==> config.mk <==
export PLATFORM = ihp-sg13g2
export DESIGN_NAME = nm_row_compressor_flat
export DESIGN_NICKNAME = d
export VERILOG_FILES = /design/src/rtl/nm_row_compressor_if.sv /design/src/rtl/nm_row_compressor.sv /design/src/flat_wrapper.sv
export SDC_FILE = /design/constraint.sdc
export NUM_CORES = 2
export LEC_CHECK = 0
export BUFFER_PORTS_ARGS = -buffer_cell sg13g2_buf_2
export CAP_MARGIN = 20
export CELL_PAD_IN_SITES_DETAIL_PLACEMENT = 1
export CELL_PAD_IN_SITES_GLOBAL_PLACEMENT = 2
export CORE_MARGIN = 25
export CORE_UTILIZATION = 38
export CTS_CLUSTER_SIZE = 5
export DETAILED_ROUTE_END_ITERATION = 12
export PLACE_DENSITY = 0.83
export SLEW_MARGIN = 20
export SYNTH_ARGS = -nofsm -noshare
export SYNTH_HDL_FRONTEND = slang
export SYNTH_SLANG_ARGS = --single-unit
==> constraint.sdc <==
create_clock -name clk -period 3.96 [get_ports clk]
set_clock_uncertainty 0.05 [all_clocks]
set_input_delay 0.198 -clock clk [delete_from_list [all_inputs] [get_ports clk]]
set_output_delay 0.198 -clock clk [all_outputs]
set_load 0.02 [all_outputs]
==> src/rtl/nm_row_compressor_if.sv <==
// Row handshake bundle for nm_row_compressor: dense row in, 2:4 compressed row out.
// Defining NM_DROP_STATS_EN adds the drop_cnt signal to the bundle.
interface nm_row_compressor_if #(
   parameter int unsigned COLS = 64,
   parameter int unsigned BW   = 8,
   parameter int unsigned ROWS = 16,
   parameter int unsigned REGS = 8
);
   localparam int unsigned RW = (ROWS > 1) ? $clog2(ROWS) : 1;
   localparam int unsigned GW = (REGS > 1) ? $clog2(REGS) : 1;

   logic                   in_valid;
   logic                   in_ready;
   logic [COLS*BW-1:0]     in_row;
   logic                   out_valid;
   logic                   out_ready;
   logic [COLS/2*BW-1:0]   out_val;
   logic [COLS/2*2-1:0]    out_meta;
   logic [RW-1:0]          out_row;
   logic [GW-1:0]          out_reg;
   logic                   out_last;

`ifdef NM_DROP_STATS_EN
   logic [5:0]             drop_cnt;

   modport master (
      output in_valid, in_row, out_ready,
      input  in_ready, out_valid, out_val, out_meta, out_row, out_reg, out_last, drop_cnt
   );
   modport slave (
      input  in_valid, in_row, out_ready,
      output in_ready, out_valid, out_val, out_meta, out_row, out_reg, out_last, drop_cnt
   );
`else
   modport master (
      output in_valid, in_row, out_ready,
      input  in_ready, out_valid, out_val, out_meta, out_row, out_reg, out_last
   );
   modport slave (
      input  in_valid, in_row, out_ready,
      output in_ready, out_valid, out_val, out_meta, out_row, out_reg, out_last
   );
`endif
endinterface

==> src/rtl/nm_row_compressor.sv <==
// Dense-to-2:4-sparse row encoder: keeps the 2 largest-magnitude bytes of each group of 4.
// Optional NM_DROP_STATS_EN counts nonzero elements discarded per output row (drop_cnt).
module nm_row_compressor #(
   parameter int unsigned COLS = 64,
   parameter int unsigned BW   = 8,
   parameter int unsigned ROWS = 16,
   parameter int unsigned REGS = 8,
   parameter int unsigned GPC  = 4
) (
   input  logic                clk,
   input  logic                rst,
   nm_row_compressor_if.slave  bus
);
   localparam int unsigned NGRP   = COLS / 4;
   localparam int unsigned NCHUNK = NGRP / GPC;
   localparam int unsigned CW     = (NCHUNK > 1) ? $clog2(NCHUNK) : 1;
   localparam int unsigned RW     = (ROWS > 1) ? $clog2(ROWS) : 1;
   localparam int unsigned GW     = (REGS > 1) ? $clog2(REGS) : 1;

   typedef enum logic [1:0] {IDLE, COMPRESS, OUT} state_t;

   typedef struct packed {
      logic [2*BW-1:0] val;
      logic [3:0]      meta;
      logic [1:0]      drops;
   } enc_t;

   state_t               state;
   logic [CW-1:0]        chunk;
   logic [COLS*BW-1:0]   row_buf;
   logic                 ready_q;
   logic                 valid_q;
   logic [COLS/2*BW-1:0] val_q;
   logic [COLS/2*2-1:0]  meta_q;
   logic [RW-1:0]        dst_row;
   logic [GW-1:0]        dst_reg;
   logic                 last_q;
   int unsigned          gbase;
   enc_t                 enc [GPC];

   // An element survives when fewer than two others beat it (larger magnitude,
   // or equal magnitude at a lower index); this yields exactly two survivors.
   function automatic enc_t encode_group(input logic [4*BW-1:0] grp);
      enc_t        r;
      logic [BW:0] mag [4];
      logic [BW-1:0] x;
      int unsigned beats;
      logic        found;
      r     = '0;
      found = 1'b0;
      for (int unsigned i = 0; i < 4; i++) begin
         x      = grp[i*BW +: BW];
         mag[i] = x[BW-1] ? ({1'b0, ~x} + (BW+1)'(1)) : {1'b0, x};
      end
      for (int unsigned i = 0; i < 4; i++) begin
         beats = 0;
         for (int unsigned j = 0; j < 4; j++) begin
            if (j != i && (mag[j] > mag[i] || (mag[j] == mag[i] && j < i)))
               beats++;
         end
         x = grp[i*BW +: BW];
         if (beats < 2) begin
            if (!found) begin
               r.val[BW-1:0] = x;
               r.meta[1:0]   = 2'(i);
               found         = 1'b1;
            end else begin
               r.val[2*BW-1:BW] = x;
               r.meta[3:2]      = 2'(i);
            end
         end else if (x != '0) begin
            r.drops = r.drops + 2'd1;
         end
      end
      return r;
   endfunction

   always_comb begin
      gbase = {{(32-CW){1'b0}}, chunk} * GPC;
      for (int unsigned j = 0; j < GPC; j++)
         enc[j] = encode_group(row_buf[(gbase+j)*4*BW +: 4*BW]);
   end

`ifdef NM_DROP_STATS_EN
   logic [5:0] drop_q;
   logic [5:0] chunk_drops;

   always_comb begin
      chunk_drops = '0;
      for (int unsigned j = 0; j < GPC; j++)
         chunk_drops = chunk_drops + 6'(enc[j].drops);
   end

   always_ff @(posedge clk) begin
      if (rst)
         drop_q <= '0;
      else if (state == IDLE && bus.in_valid && ready_q)
         drop_q <= '0;
      else if (state == COMPRESS)
         drop_q <= drop_q + chunk_drops;
   end

   assign bus.drop_cnt = drop_q;
`endif

   always_ff @(posedge clk) begin
      if (rst) begin
         state   <= IDLE;
         chunk   <= '0;
         row_buf <= '0;
         ready_q <= 1'b0;
         valid_q <= 1'b0;
         val_q   <= '0;
         meta_q  <= '0;
         dst_row <= '0;
         dst_reg <= '0;
         last_q  <= 1'b0;
      end else begin
         case (state)
            IDLE: begin
               ready_q <= 1'b1;
               if (bus.in_valid && ready_q) begin
                  row_buf <= bus.in_row;
                  chunk   <= '0;
                  ready_q <= 1'b0;
                  state   <= COMPRESS;
               end
            end
            COMPRESS: begin
               for (int unsigned j = 0; j < GPC; j++) begin
                  val_q[(gbase+j)*2*BW +: 2*BW] <= enc[j].val;
                  meta_q[(gbase+j)*4 +: 4]      <= enc[j].meta;
               end
               if (chunk == CW'(NCHUNK-1)) begin
                  valid_q <= 1'b1;
                  state   <= OUT;
               end else begin
                  chunk <= chunk + 1'b1;
               end
            end
            OUT: begin
               if (bus.out_ready) begin
                  valid_q <= 1'b0;
                  ready_q <= 1'b1;
                  state   <= IDLE;
                  if (dst_row == RW'(ROWS-1)) begin
                     dst_row <= '0;
                     last_q  <= 1'b0;
                     dst_reg <= (dst_reg == GW'(REGS-1)) ? '0 : dst_reg + 1'b1;
                  end else begin
                     dst_row <= dst_row + 1'b1;
                     last_q  <= (dst_row == RW'(ROWS-2));
                  end
               end
            end
            default: state <= IDLE;
         endcase
      end
   end

   assign bus.in_ready  = ready_q;
   assign bus.out_valid = valid_q;
   assign bus.out_val   = val_q;
   assign bus.out_meta  = meta_q;
   assign bus.out_row   = dst_row;
   assign bus.out_reg   = dst_reg;
   assign bus.out_last  = last_q;
endmodule

==> src/flat_wrapper.sv <==
// flat-port wrapper written by rule: the top's interface ports become plain ports
module nm_row_compressor_flat 
#(
   parameter int unsigned COLS = 64,
   parameter int unsigned BW   = 8,
   parameter int unsigned ROWS = 16,
   parameter int unsigned REGS = 8,
   parameter int unsigned GPC  = 4
)
  (clk, rst, bus_in_valid, bus_in_row, bus_out_ready, bus_in_ready, bus_out_valid, bus_out_val, bus_out_meta, bus_out_row, bus_out_reg, bus_out_last);
  nm_row_compressor_if #(.COLS(COLS), .BW(BW), .ROWS(ROWS), .REGS(REGS)) bus_i ();
  input  logic clk;
  input  logic rst;
  input wire logic [$bits(bus_i.in_valid)-1:0] bus_in_valid;
  input wire logic [$bits(bus_i.in_row)-1:0] bus_in_row;
  input wire logic [$bits(bus_i.out_ready)-1:0] bus_out_ready;
  output wire logic [$bits(bus_i.in_ready)-1:0] bus_in_ready;
  output wire logic [$bits(bus_i.out_valid)-1:0] bus_out_valid;
  output wire logic [$bits(bus_i.out_val)-1:0] bus_out_val;
  output wire logic [$bits(bus_i.out_meta)-1:0] bus_out_meta;
  output wire logic [$bits(bus_i.out_row)-1:0] bus_out_row;
  output wire logic [$bits(bus_i.out_reg)-1:0] bus_out_reg;
  output wire logic [$bits(bus_i.out_last)-1:0] bus_out_last;
  assign bus_i.in_valid = bus_in_valid;
  assign bus_i.in_row = bus_in_row;
  assign bus_i.out_ready = bus_out_ready;
  assign bus_in_ready = bus_i.in_ready;
  assign bus_out_valid = bus_i.out_valid;
  assign bus_out_val = bus_i.out_val;
  assign bus_out_meta = bus_i.out_meta;
  assign bus_out_row = bus_i.out_row;
  assign bus_out_reg = bus_i.out_reg;
  assign bus_out_last = bus_i.out_last;
  nm_row_compressor #(.COLS(COLS), .BW(BW), .ROWS(ROWS), .REGS(REGS), .GPC(GPC)) u_core (.clk(clk), .rst(rst), .bus(bus_i));
endmodule
==> results.json <==
{
  "status": "complete, but fails checks",
  "violations": "fanout limit",
  "dp_slack_ns": -0.126,
  "synthTopCellsByArea": "dfrbpq_1, nand2_1, a21oi_1, mux4_1, o21ai_1",
  "switching_share": 0.216,
  "worstPathCellList": "buf_4, buf_4, mux4_1, nor2_2, a21oi_1, xnor2_1, buf_1, a22oi_1, a221oi_1, nor4_2, buf_1, nand2_1, a221oi_1, or3_2, a221oi_1, buf_2, a221oi_1, buf_4, a21oi_2",
  "rsz0062_at_grt": "true",
  "p_clk_frac": 0.423,
  "ys_warn_count": 1,
  "die_width_um": 524,
  "critPathKind": "flip-flop to flip-flop",
  "worst_pin_slew_ns": 0.882,
  "avgSynthCellArea_um2": 16.0,
  "combinationalPowerShare": 0.142,
  "cp-start-kind": "flip-flop",
  "num_rows": 124,
  "first_pass_iters": 5,
  "min_path_type": "flip-flop to flip-flop",
  "routedWlPerCell_um": 38.5,
  "period_minus_slack_ns": 3.81,
  "die_h_um": 524,
  "crit_required_ns": 4.20,
  "utilization": 0.529,
  "finalSetupTns_ns": 0,
  "p_int_mw": 21.9,
  "synthCells": 5349,
  "switchingPower_mw": 6.03,
  "track_usage": 0.137,
  "irDropWorstVdd_v": 0.00908,
  "clock_latency_ns": 0.43,
  "max_stage_delay_ns": 0.31,
  "leakagePower_nw": 6560,
  "core_area_um2": 222000,
  "clock-root-buffer": "buf_16",
  "grt_max_degree": 17,
  "initial_core_util": 0.385,
  "path_delay_family": "compound AO/OA/AOI/OAI gates",
  "crit_slowest_cell": "mux4_1",
  "synth-seq-cells": 846,
  "synth_cell_types": 38,
  "diodes": 0,
  "synth_ff_type": "dfrbpq_1",
  "num-nets-final": 8334,
  "routed_wl_mm": 302,
  "grt-ovfl-total": 0,
  "final.setup.worst_slack_ns": 0.145,
  "largest_register": "u_core.row_buf",
  "taps": 0,
  "yosys.area.top_type_share": 0.486,
  "cp_common_cell": "a221oi_1",
  "syn-cell-area_um2": 85300,
  "path_buf_inv": 6,
  "yosysSeqAreaShare": 0.486,
  "finalMaxSlewViolations": 0,
  "vias_per_cell": 5.93,
  "power_mw": 27.9,
  "crit_path_end_kind": "flip-flop",
  "cts_htree_levels": 5,
  "num-fill-cells": 14873,
  "power_density_nw_per_um2": 238,
  "cap_viol_max_count": 0,
  "cts_tree": "done",
  "drc": 0,
  "cts.clk_slew.worst_paths_ns": 0.03,
  "drt_iter0_markers": 2488,
  "portBuffers": 845,
  "largest_reg_flops": 512,
  "drv_fanout": 1,
  "worstPathMaxFanout": 7,
  "synth_top_area_cell": "dfrbpq_1",
  "setup_viol": 0,
  "antenna_found_initial": 2,
  "dp_hpwl_mm": 231,
  "dieArea_um2": 274000,
  "numCtsBuffers": 219,
  "hold_viol": 0,
  "fmax_mhz": 262,
  "drive_gt1_frac": 0.155,
  "yosysMostFrequentCell": "nand2_1",
  "netlist_top_cells_count": "nand2_1, a21oi_1, dfrbpq_1",
  "grt_pass1_wl_mm": 422,
  "cts_max_path_buffers": 4,
  "gp_congestion": 0.620,
  "maxSlewHeadroom": 0.648,
  "ant_nets": 0,
  "clkSinkCount": 846,
  "area_growth_pct": 37.6,
  "vias": 46389,
  "fin_crit_sh": 0.963,
  "io_pins": 846,
  "worstPathArrival_ns": 4.05,
  "seqPwrFrac": 0.435,
  "first_global_vias": 49205
}
worst register-to-register path: cells and delay by family (launching register included):
kind / cells / stage delay (ns)
xor gates and xnor gates: 1 / 0.21
buffers and inverters: 6 / 1.06
muxes: 1 / 0.31
and+or+nand+nor: 4 / 0.67
DFF: 1 / 0.27
AOI/OAI and AO/OA: 7 / 1.14
final cells by class:
| type | instances | area, um^2 | share of cell area |
|---|---|---|---|
| sequential | 846 | 41400 | 0.353 |
| timing repair buffer | 2045 | 21400 | 0.183 |
| clock inverter | 1 | 5.44 | 0.0000463 |
| inverter | 86 | 479 | 0.00408 |
| multi-input combinational | 3774 | 37500 | 0.319 |
| clock buffer | 230 | 10400 | 0.0886 |
| tie | 846 | 6140 | 0.0523 |
kinds of logic (layout without fill, tap and decap cells):
kind of cell | after synthesis | count (layout) | synth area share
compound gates | 1546 | 1546 | 0.175
xor+xnor | 109 | 109 | 0.0185
buf+inv | 728 | 2362 | 0.0751
flops | 846 | 846 | 0.486
mux | 144 | 144 | 0.0608
other cells | 1 | 846 | 0.0000850
simple gates | 1975 | 1975 | 0.185
cell usage in the layout (no fill, tap or decap), types with 2 or more instances in the layout:
cell type / count
nand4_1: 10
buf_16: 229
nor3_1: 57
dlygate4sd3_1: 514
nor2b_1: 78
buf_2: 902
nor4_2: 5
tiehi: 846
xnor2_1: 68
nand2b_1: 57
nor2_2: 6
nand2_1: 1294
a221oi_1: 88
nand3_1: 122
and4_1: 3
or2_1: 32
and2_1: 82
and3_1: 20
buf_8: 13
o21ai_1: 419
or3_1: 13
buf_4: 15
nand3b_1: 36
buf_1: 602
a21o_1: 36
mux4_1: 129
inv_2: 6
mux2_1: 15
xor2_1: 41
or4_1: 12
inv_1: 81
nor4_1: 4
nor2_1: 136
nand2b_2: 4
nand2_2: 2
a21oi_1: 883
dfrbpq_1: 846
a21oi_2: 29
a22oi_1: 91
final timing paths:
kind	from	end	slack, ns	cells after the start
worst max-delay path	u_core.chunk[1]$_SDFFE_PP0P_	u_core.bus.out_val[252]$_SDFFE_PP0P_	0.15	19
worst min-delay path	u_core.row_buf[308]$_SDFFE_PP0P_	u_core.row_buf[308]$_SDFFE_PP0P_	0.24	2
worst max register to register	u_core.chunk[1]$_SDFFE_PP0P_	u_core.bus.out_val[252]$_SDFFE_PP0P_	0.15	19
worst min register to register	u_core.row_buf[308]$_SDFFE_PP0P_	u_core.row_buf[308]$_SDFFE_PP0P_	0.24	2
repair_timing:
action / 4_1_cts / 5_1_grt
resized for setup: 0 / 29
setup endpoints to repair: 36 / 203
cloned: 0 / 0
pin swaps: 4 / 20
hold endpoints to repair: 517 / 0
hold buffers: 514 / 0
setup buffers: 7 / 59
routing by layer:
metal | share of wire | routed length, um | global-route usage
Metal2 | 0.46 | 138000 | 0.288
Metal4 | 0.024 | 7290 | 0.00533
Metal5 | 0.00063 | 190 | 0.000172
Metal3 | 0.52 | 156000 | 0.258
power groups by stage:
stage / Sequential [mW] / Clock (mW) / Combinational [mW]
2_1_floorplan: 12.2 / 0 / 2.44
3_3_place_gp: 12.2 / 0 / 3.37
3_5_place_dp: 12.2 / 0 / 3.43
4_1_cts: 12.2 / 11.8 / 3.78
5_1_grt: 12.2 / 12.2 / 4.30
6_report: 12.2 / 11.8 / 3.96
stage by stage:
step | area (um^2) | std cells | hold WS, ns
floorplan | 91500 | 6194 | 0.227
global placement | 97900 | 7017 | 0.235
detailed placement | 97900 | 7017 | 0.240
CTS | 117000 | 7769 | 0.140
global route | 117000 | 7828 | 0.159
finish | 117000 | 7828 | 0.245
Power figures use the tool's default switching activity.
